--- config.mk ---
export PLATFORM = ihp-sg13g2
export DESIGN_NAME = autosym_eval_pipe
export DESIGN_NICKNAME = d
export VERILOG_FILES = /design/src/rtl/autosym_pkg.sv /design/src/rtl/autosym_eval_pipe_gf2_matvec.sv /design/src/rtl/autosym_eval_pipe.sv
export SDC_FILE = /design/constraint.sdc
export NUM_CORES = 1
export LEC_CHECK = 0
export BUFFER_PORTS_ARGS = -buffer_cell sg13g2_buf_4
export CAP_MARGIN = 20
export CORE_MARGIN = 17
export CORE_UTILIZATION = 25
export DETAILED_ROUTE_END_ITERATION = 7
export PLACE_DENSITY = 0.48
export SLEW_MARGIN = 40
export SYNTH_ARGS = -nofsm -noshare
export SYNTH_HDL_FRONTEND = slang
export SYNTH_SLANG_ARGS = --single-unit
export TNS_END_PERCENT = 30
--- constraint.sdc ---
create_clock -name clk -period 12.9 [get_ports clk]
set_input_delay 1.935 -clock clk [delete_from_list [all_inputs] [get_ports clk]]
set_output_delay 1.935 -clock clk [all_outputs]
set_load 0.1 [all_outputs]
--- src/rtl/autosym_pkg.sv ---
// Shared types and helpers for the autosymmetric function evaluator.
package autosym_pkg;

    // Operating states of the evaluator control FSM.
    typedef enum logic [1:0] {
        ST_CFG   = 2'd0,
        ST_RUN   = 2'd1,
        ST_DRAIN = 2'd2
    } state_t;

    // Address width for n entries, never narrower than one bit so that
    // single-row configurations still have a legal port.
    function automatic int clog2_min1(input int n);
        return (n <= 2) ? 1 : $clog2(n);
    endfunction

endpackage

--- src/rtl/autosym_eval_pipe_gf2_matvec.sv ---
// Combinational GF(2) projection r = A*x: each reduced bit is the parity of
// the input bits selected by its matrix row.
module gf2_matvec
    import autosym_pkg::*;
#(
    parameter int N_IN = 11,
    parameter int K    = 8
) (
    input  logic [K-1:0][N_IN-1:0] mat,
    input  logic [N_IN-1:0]        x,
    output logic [K-1:0]           r
);

    // AND each row with x, then XOR-reduce to a single reduced bit.
    always_comb begin
        r = '0;
        for (int i = 0; i < K; i++) begin
            r[i] = ^(mat[i] & x);
        end
    end

endmodule

--- src/rtl/autosym_eval_pipe.sv ---
// Streaming evaluator f(x) = f_r(A*x): a programmable XOR projection followed
// by a programmable truth-table lookup, two register stages, valid/ready
// handshake, and a drain-before-reconfigure control FSM.
module autosym_eval_pipe
    import autosym_pkg::*;
#(
    parameter int N_IN  = 11,
    parameter int K     = 8,
    parameter int N_OUT = 1
) (
    input  logic                     clk,
    input  logic                     rst,
    input  logic                     in_valid,
    output logic                     in_ready,
    input  logic [N_IN-1:0]          in_x,
    output logic                     out_valid,
    input  logic                     out_ready,
    output logic [N_OUT-1:0]         out_y,
    input  logic                     cfg_req,
    output logic                     cfg_mode,
    input  logic                     mat_we,
    input  logic [clog2_min1(K)-1:0] mat_addr,
    input  logic [N_IN-1:0]          mat_data,
    input  logic                     tt_we,
    input  logic [K-1:0]             tt_addr,
    input  logic [N_OUT-1:0]         tt_data,
    input  logic                     cfg_done
);

    localparam int AW       = clog2_min1(K);
    localparam int TT_DEPTH = 1 << K;

    state_t                 state;
    state_t                 state_nxt;

    logic [K-1:0][N_IN-1:0] mat;
    logic [N_OUT-1:0]       tt [TT_DEPTH];

    logic [K-1:0]           r_p0;
    logic [K-1:0]           r_p1;
    logic                   vld_p1;
    logic [N_OUT-1:0]       y_p2;
    logic                   vld_p2;

    logic                   advance;
    logic                   accept;
    logic                   cfg_wr_ok;
    logic                   pipe_empty;

    // Whole pipeline moves together unless the output register is held.
    assign advance    = !vld_p2 || out_ready;
    assign in_ready   = (state == ST_RUN) && advance;
    assign accept     = in_valid && in_ready;
    assign cfg_wr_ok  = (state == ST_CFG);
    assign pipe_empty = !vld_p1 && !vld_p2;

    assign out_valid  = vld_p2;
    assign out_y      = y_p2;

    // Next-state logic: CFG -> RUN on cfg_done, RUN -> DRAIN on cfg_req,
    // DRAIN -> CFG once nothing is left in flight.
    always_comb begin
        state_nxt = state;
        case (state)
            ST_CFG:   if (cfg_done)   state_nxt = ST_RUN;
            ST_RUN:   if (cfg_req)    state_nxt = ST_DRAIN;
            ST_DRAIN: if (pipe_empty) state_nxt = ST_CFG;
            default:                  state_nxt = ST_CFG;
        endcase
    end

    // State register; cfg_mode is registered from the next state so it
    // always equals (state == CFG) without a decode after the flop.
    always_ff @(posedge clk or posedge rst) begin
        if (rst) begin
            state    <= ST_CFG;
            cfg_mode <= 1'b1;
        end else begin
            state    <= state_nxt;
            cfg_mode <= (state_nxt == ST_CFG);
        end
    end

    // Projection matrix: identity on the low K bits after reset; writes only
    // in CFG, and row addresses beyond K-1 match no row and are dropped.
    always_ff @(posedge clk or posedge rst) begin
        if (rst) begin
            for (int i = 0; i < K; i++) begin
                mat[i] <= N_IN'(1) << i;
            end
        end else if (mat_we && cfg_wr_ok) begin
            for (int i = 0; i < K; i++) begin
                if (mat_addr == AW'(i)) begin
                    mat[i] <= mat_data;
                end
            end
        end
    end

    // Truth table: cleared on reset, written only in CFG (pipeline empty).
    always_ff @(posedge clk or posedge rst) begin
        if (rst) begin
            for (int e = 0; e < TT_DEPTH; e++) begin
                tt[e] <= '0;
            end
        end else if (tt_we && cfg_wr_ok) begin
            tt[tt_addr] <= tt_data;
        end
    end

    gf2_matvec #(
        .N_IN (N_IN),
        .K    (K)
    ) u_matvec (
        .mat (mat),
        .x   (in_x),
        .r   (r_p0)
    );

    // Stage 1: capture the reduced vector of the accepted input.
    always_ff @(posedge clk or posedge rst) begin
        if (rst) begin
            vld_p1 <= 1'b0;
            r_p1   <= '0;
        end else if (advance) begin
            vld_p1 <= accept;
            if (accept) begin
                r_p1 <= r_p0;
            end
        end
    end

    // Stage 2: output register holding TT[r]; frozen while stalled.
    always_ff @(posedge clk or posedge rst) begin
        if (rst) begin
            vld_p2 <= 1'b0;
            y_p2   <= '0;
        end else if (advance) begin
            vld_p2 <= vld_p1;
            if (vld_p1) begin
                y_p2 <= tt[r_p1];
            end
        end
    end

endmodule

# Yosys cells after proc, flatten, opt, wreduce, memory -nomap -nowiden
# Index checks and enable logic that the tools add are counted.
# W data, S select, Z words.
[classes] order_cmp=3 n_eq_ne=9 n_mux=10 bitwise=10 reduce_logical=30
[op_table] cell="$bwmux W256" n=1
[op_table] cell="$and A11 B11 Y11" n=8
[op_table] cell="$reduce_xor A11 Y1" n=8
[op_table] cell="$reduce_and A2 Y1" n=10
[op_table] cell="$ge A9 B9 Y1 const B" n=2
[op_table] cell="$not A8 Y9" n=2
[op_table] cell="$eq A3 B3 Y1 const B" n=4
[op_table] cell="$lt A9 B1 Y1 const B" n=1
[op_table] cell="$bmux W1 S8" n=1
[op_table] cell="$demux W1 S8" n=1
[op_table] cell="$eq A3 B2 Y1 const B" n=2
[op_table] cell="$logic_and A1 B1 Y1" n=6
[op_table] cell="$mux W2" n=3
[op_table] cell="$pmux W2 S3" n=1
[op_table] cell="$logic_not A2 Y1" n=2
[op_table] cell="$eq A3 B1 Y1 const B" n=1
[op_table] cell="$logic_not A3 Y1" n=1
[op_table] cell="$mux W1" n=3
[op_table] cell="$eq A2 B1 Y1 const B" n=1
[op_table] cell="$eq A2 B2 Y1 const B" n=1
[op_table] cell="$logic_not A1 Y1" n=2
[op_table] cell="$logic_or A1 B1 Y1" n=1
[word_totals] regBits=358 inputBits=42 output_inout_bits=4 wordCells=332

# Longest topological paths before layout
# Gate-level depths: netlist of run 1.
[depth] ltp_word=6 ltp_mapped=11

# Cells and area by module
# From an unflattened synthesis of run 1, not the netlist that was laid out.
[hier_totals] hier_cells=1637 area_unflattened_um2=35150.3
[modules_own_cells] mod="autosym_eval_pipe" instances=1 cells_per_inst=1469 area_each_um2=33277.8
[modules_own_cells] mod="gf2_matvec" instances=1 cells_per_inst=168 area_each_um2=1872.5

# Worst setup path after synthesis of run 1
# Ideal clock, no wire load.
[synth_timing] path_kind="input port to output port" start="input out_ready" end="output in_ready" arrival_ns=2.479 required_time_ns=10.965 setup_slack_ns=8.486 path_stages=3 path_buffers=1 path_cell_list="nand2b_1 -> buf_1 -> and2_1"
[synth_via] elab_chain_cells=2
[synth_lines] item="start, declared" line_no="autosym_eval_pipe.sv:17" rtl="input logic out_ready,"
[synth_lines] item="$logic_or A1 B1 Y1" line_no="autosym_eval_pipe.sv:51" rtl="assign advance = !vld_p2 || out_ready;"
[synth_lines] item="$logic_and A1 B1 Y1" line_no="autosym_eval_pipe.sv:52" rtl="assign in_ready = (state == ST_RUN) && advance;"
[synth_lines] item="end, declared" line_no="autosym_eval_pipe.sv:14" rtl="output logic in_ready,"
# No other way between the ends.

# Worst setup path after layout of run 1
# Ends and elaborated chain as after synthesis.

==> summary.txt, run 1 <==
Outcome
  • Status: finished, final reports clean

Global route
  • GRT Total Usage: 5.80%
  • Antenna violations before repair: 0
  • GRT overflow: 0
  • First-pass GRT wire length: 109 mm
  • Largest net degree at the start of global routing: 9
  • Vias in the first global route: 13400

Timing
  • Final setup viols: 0
  • Fmax: 231 MHz
  • Slew of the pin with the lowest slew margin: 549 ps
  • RSZ-0062 raised after global routing: no
  • Slew headroom: 78.1%
  • Fin. max-slew vios: 0
  • Final Hold Vio Count: 0
  • Min Clock Period, post-route: 4330 ps
  • Setup Skew: 5.97 ps
  • Crit share post-route: 33.6%
  • Pins over their fanout limit: 0
  • Fin Setup TNS: 0 ps

Synthesis
  • Sequential cell area fraction in the yosys report: 50.4%
  • Mapped Cells: 1673
  • Seq cells post-synth: 358
  • Number of library cell types mapped by synthesis: 33
  • Mapped Area: 34800 sq um
  • Synth Warn #: 1
  • Syn_area_per_cell: 20.8 sq um
  • Syn Nets: 1715
  • Synth Flop Type: dfrbpq_1

Pwr
  • Static Leak: 6520 nW
  • Maximum VDD drop: 6.29 mV
  • Pwr dens: 98.8 nW/um^2
  • Overall Power: 0.00366 W

Route
  • Metal4 wire len: 623 um
  • Number of routed nets with antenna violations: 0
  • Routed WL per cell: 41.3 um
  • Metal3 Wirelength: 33.9 mm
  • Vias: 12100
  • Post-Route WL: 73.8 mm
  • Iteration-0 DRC Markers: 486
  • Vias per cell: 6.76
  • DRC errors left: 0
  • Detailed Routing Iterations Pass 1: 4
  • Wl on Metal2: 39.3 mm

Final layout
  • Fill cells: 9133
  • Nets@finish: 1828
  • FF/Latch Area: 17500 sq um
  • N_diodes: 0
  • Design area: 37000 sq um
  • Fraction of layout cells with a size suffix above 1: 7.61%
  • Multi-input gate area: 14700 sq um
  • Area Overhead vs Synth: 6.39%
  • Non-filler cells, final: 1788

Die
  • Placeable core region: 138000 sq um
  • Ports: 46
  • FP Rows: 98
  • Die Wd: 407 um
  • Die Y: 407 um
  • Die Area: 166000 sq um
  • Initial Util: 25.2%
  • N_taps: 0

CTS
  • CTS Hold Bufs: 0
  • Root Buffer: buf_16
  • CTS tree: built
  • Clk buf depth: 3
  • CTS sink count: 358
  • CTS buffer count: 54
  • Post-CTS Setup Inserts: 0
  • # H-tree levels: 3
  • PostCTS Resize Cnt: 0
  • Clock Pin Slew Worst Setup and Hold Paths: 30 ps
  • Worst-Skew Late Latency: 290 ps

Placed design
  • IO buf count: 45
  • GPL Wtd Cong: 0.464
  • Placed Instances: 1730
  • Hpwl dp: 55.5 mm
  • Placed inst area: 34400 sq um

Critical path
  • Worst endpoint required time: 10970 ps
  • Crit path kind: primary input to output port
  • CP cell instances: buf_4 -> nand2b_1 -> and2_1 -> buf_4
  • Most frequent CP cell: buf_4
  • Worst setup EP type: output port
  • Critical-path maximum fanout: 5
  • Worst Path Buf+Inv: 2
  • Worst Path Arrival: 2400 ps
  • CP top delay family: buffers and inverters
  • Max incr delay on CP: 170 ps
  • Slowest CP cell: buf_4
  • CP Launch Type: primary input

Flow run
  • Max-Cap Viols: 0

Worst hold path
  • Worst Hold Class: register to register
area by class of cell:
cell class / instances / share of cell area (%)
Clock buffer: 57 / 6.99
Clock inverter: 1 / 0.0196
Inverter: 13 / 0.196
Multi-Input combinational cell: 1119 / 39.8
Sequential cell: 358 / 47.4
Timing Repair Buffer: 240 / 5.59
cell usage after synthesis (3+ instances only):
master    instances  area share (%)
and2_1            8            0.21
nand3_1          18            0.47
mux4_1           49             5.4
buf_16           11             1.4
a221oi_1         15            0.63
nand2_1         190             4.0
o21ai_1          44             1.1
nor3_2            3            0.14
nor3_1            3           0.078
buf_8            24             1.6
inv_1            12            0.19
mux2_1          355              19
a21oi_1          10            0.26
buf_2            42             1.1
buf_1            75             1.6
nand2_2           5            0.16
nand2b_1         48             1.3
a21o_1            3            0.11
buf_4            31             1.3
nor2_1          210             4.4
nand4_1           8            0.25
a22oi_1           7            0.22
or2_1            14            0.37
dfrbpq_1        358              50
xor2_1           14            0.58
nor2b_1          20            0.52
xnor2_1          66             2.8
or3_1             3            0.11
nor2_2           22            0.69
metal layers:
layer   global-route usage, %  vias to the layer above  part of all wire [%]
Metal2                   13.9                     5803                    53
Metal1                      -                     6190                     -
Metal4                      0                        0                  0.84
Metal5                      0                        -                     0
Metal3                   9.65                       99                    46
kinds of logic after synthesis:
group	Yosys count	synth area share [%]
AND/OR/NAND/NOR	556	12.7
buffers and inverters	196	7.23
multiplexers	404	23.9
flip-flops	358	50.4
XOR/XNOR	80	3.34
AO/OA/AOI/OAI	79	2.36
sequential cells by signal, indices dropped and copies added (netlist names):
name and flops:
r_p1 8, mat 88, out_valid 1, vld_p1 1, out_y 1, tt 256
cfg_mode 1, state 2
worst min-delay path, stage by stage (launching register included):
cell      delay [ps]
dfrbpq_1         170
nand2_1           30
o21ai_1           40
cell usage in the layout, fill, tap and decap left out:
cell type	n
a21o_1	3
a21oi_1	10
a221oi_1	15
a22oi_1	7
and2_1	8
buf_1	195
buf_16	57
buf_4	45
dfrbpq_1	358
inv_1	12
inv_2	2
mux2_1	355
mux4_1	49
nand2_1	190
nand2_2	5
nand2b_1	48
nand3_1	18
nand4_1	8
nor2_1	210
nor2_2	22
nor2b_1	20
nor2b_2	2
nor3_1	3
nor3_2	3
nor4_1	1
o21ai_1	44
or2_1	14
or3_1	3
or4_1	1
xnor2_1	66
xor2_1	14
path summary, 6_finish.rpt:
path | startpoint | to | slack (ps) | depth (start not counted)
max | out_ready | in_ready | 8570 | 4
min | mat[48]$_DFFE_PP1P_ | mat[48]$_DFFE_PP1P_ | 280 | 2
max reg2reg | r_p1[2]$_DFFE_PP0P_ | out_y$_DFFE_PP0P_ | 10040 | 10
min reg2reg | mat[48]$_DFFE_PP1P_ | mat[48]$_DFFE_PP1P_ | 280 | 2
max in group asynchronous | rst | tt[124]$_DFFE_PP0P_ | 9350 | 9
min in group asynchronous | rst | out_valid$_DFFE_PP0P_ | 1970 | 2
power breakdown:
part	switching, W	internal [W]
sequential	0.0000813	0.00177
clock	0.000351	0.000643
combinational	0.000389	0.000415
total	0.000821	0.00283
per-stage QoR:
stage	hold slack (ps)	setup WS, ps	util [%]
6_report	279	8570	26.8
3_5_place_dp	275	8560	24.9
3_3_place_gp	271	8540	24.9
5_1_grt	293	8520	26.8
4_1_cts	283	8560	26.8
2_1_floorplan	260	4730	-
Note: power is estimated with default switching activity, not from simulation.
==> inputs of run 2 (changes only) <==
- PLACE_DENSITY: 0.48 -> 0.5
- clock period: 12.9 -> 3.6 ns (I/O delays scaled with it)
==> summary.txt, run 2 (same netlist as run 1, synthesis figures left out) <==
Outcome
  • Status: finished, final reports clean

Critical path
  • Slowest CP cell: dfrbpq_1
  • Worst setup EP type: register
  • Max incr delay on CP: 330 ps
  • Crit path kind: register to register
  • Worst Path Arrival: 2470 ps
  • CP top delay family: compound AO/OA/AOI/OAI gates
  • CP cell instances: buf_1 -> buf_1 -> buf_1 -> mux4_1 -> inv_1 -> a221oi_1 -> a221oi_1 -> a221oi_1 -> o21ai_1 -> nand3_1
  • Worst endpoint required time: 3760 ps
  • Worst Path Buf+Inv: 4
  • Critical-path maximum fanout: 8
  • CP Launch Type: register

Die
  • FP Rows: 98
  • Die Wd: 407 um
  • Die Area: 166000 sq um
  • N_taps: 0
  • Die Y: 407 um
  • Initial Util: 25.2%
  • Ports: 46
  • Placeable core region: 138000 sq um

Pwr
  • Switching Share: 22.7%
  • Clock share of power: 27.0%
  • Pwr dens: 354 nW/um^2
  • Static Leak: 6520 nW
  • P_int: 0.0101 W
  • Maximum VDD drop: 17.0 mV
  • Comb pwr share: 22.4%
  • Switch Pwr: 0.00298 W
  • Register share of total power: 50.5%

Final layout
  • Core Util, Final: 26.9%
  • Max reg flops: 256
  • Non-filler cells, final: 1795
  • Fraction of layout cells with a size suffix above 1: 7.74%
  • Commonest non-fill, non-tap cells in the layout: dfrbpq_1, mux2_1, nor2_1
  • Top reg by flops: tt
  • Top flop regs: tt (256), mat (88), r_p1 (8)
  • Commonest non-fill, non-tap cell in the layout: dfrbpq_1
  • Nets@finish: 1834
  • N_diodes: 0
  • Area Overhead vs Synth: 6.55%

CTS
  • # H-tree levels: 3
  • Root Buffer: buf_16
  • CTS tree: built
  • Worst-Skew Late Latency: 290 ps
  • Clock Pin Slew Worst Setup and Hold Paths: 30 ps
  • CTS Hold Bufs: 0
  • Post-CTS Setup Inserts: 0
  • CTS buffer count: 54
  • CTS sink count: 358
  • PostCTS Resize Cnt: 0
  • Clk buf depth: 3

Timing
  • Setup Skew: 6.88 ps
  • Crit share post-route: 63.9%
  • Fin Setup TNS: 0 ps
  • Pins over their fanout limit: 0
  • Slew headroom: 75.9%
  • RSZ-0062 raised after global routing: no
  • Fin. max-slew vios: 0
  • Worst setup margin: 1300 ps
  • Final Hold Vio Count: 0
  • Min Clock Period, post-route: 2300 ps
  • Fmax: 435 MHz
  • Slew of the pin with the lowest slew margin: 605 ps
  • Final setup viols: 0

Route
  • Iteration-0 DRC Markers: 619
  • Post-Route WL: 75.8 mm
  • Max layer used: Metal5
  • Wl on Metal2: 39.9 mm
  • Metal3 Wirelength: 34.7 mm
  • Routed WL per cell: 42.2 um
  • Vias per cell: 6.84
  • Number of routed nets with antenna violations: 0
  • Metal4 wire len: 1.19 mm
  • Vias: 12300
  • Detailed Routing Iterations Pass 1: 4
  • DRC errors left: 0

Global route
  • Largest net degree at the start of global routing: 9
  • First-pass GRT wire length: 112 mm
  • GRT Total Usage: 5.95%
  • Antenna violations before repair: 0
  • GRT overflow: 0
  • Vias in the first global route: 13800

Placed design
  • DP Worst Slack: 1340 ps
  • GPL Wtd Cong: 0.477
  • Placed Instances: 1736
  • Hpwl dp: 56.7 mm
  • IO buf count: 45

Worst hold path
  • Worst Hold Class: register to register

Flow run
  • Max-Cap Viols: 0
-- run 2: worst min-delay path, stage by stage, from the launching register on --
cell and delay, ps:
dfrbpq_1 170, nand2_1 30, o21ai_1 40
-- run 2: metal layers --
metal / track usage, % / vias to the layer above
Metal1: - / 6187
Metal2: 14.0 / 5955
Metal3: 10.0 / 140
Metal4: 0.169 / 2
Metal5: 0 / -
-- run 2: final cells by class --
type	count	area, sq um
inverter	13	78.0
sequential	358	17500
clock buffer	57	2590
clock inverter	2	10.9
multi-input combinational	1119	14700
fill	9109	101000
timing repair buffer	246	2120
-- run 2: final timing paths --
path | from | depth (start not counted) | to | slack, ps
max | r_p1[2]$_DFFE_PP0P_ | 10 | out_y$_DFFE_PP0P_ | 1300
min | mat[60]$_DFFE_PP1P_ | 2 | mat[60]$_DFFE_PP1P_ | 280
max reg2reg | r_p1[2]$_DFFE_PP0P_ | 10 | out_y$_DFFE_PP0P_ | 1300
min reg2reg | mat[60]$_DFFE_PP1P_ | 2 | mat[60]$_DFFE_PP1P_ | 280
max in group asynchronous | rst | 7 | tt[38]$_DFFE_PP0P_ | 2000
min in group asynchronous | rst | 3 | tt[171]$_DFFE_PP0P_ | 660
-- run 2: power groups by stage --
| stage | Sequential, W | Combinational (W) | Clock (W) |
|---|---|---|---|
| 6_report | 0.00663 | 0.00295 | 0.00355 |
| 3_5_place_dp | 0.00667 | 0.00297 | 0 |
| 2_1_floorplan | 0.00658 | 0.00254 | 0 |
| 5_1_grt | 0.00668 | 0.00319 | 0.00372 |
| 3_3_place_gp | 0.00666 | 0.00296 | 0 |
| 4_1_cts | 0.00663 | 0.00298 | 0.00357 |
-- run 2: through the flow --
stage / total power (W) / hold slack [ps] / area, sq um
floorplan: 0.00913 / 260 / 34800
global placement: 0.00963 / 270 / 34500
detailed placement: 0.00965 / 275 / 34500
CTS: 0.0132 / 283 / 37100
global route: 0.0136 / 298 / 37100
finish: 0.0131 / 280 / 37100
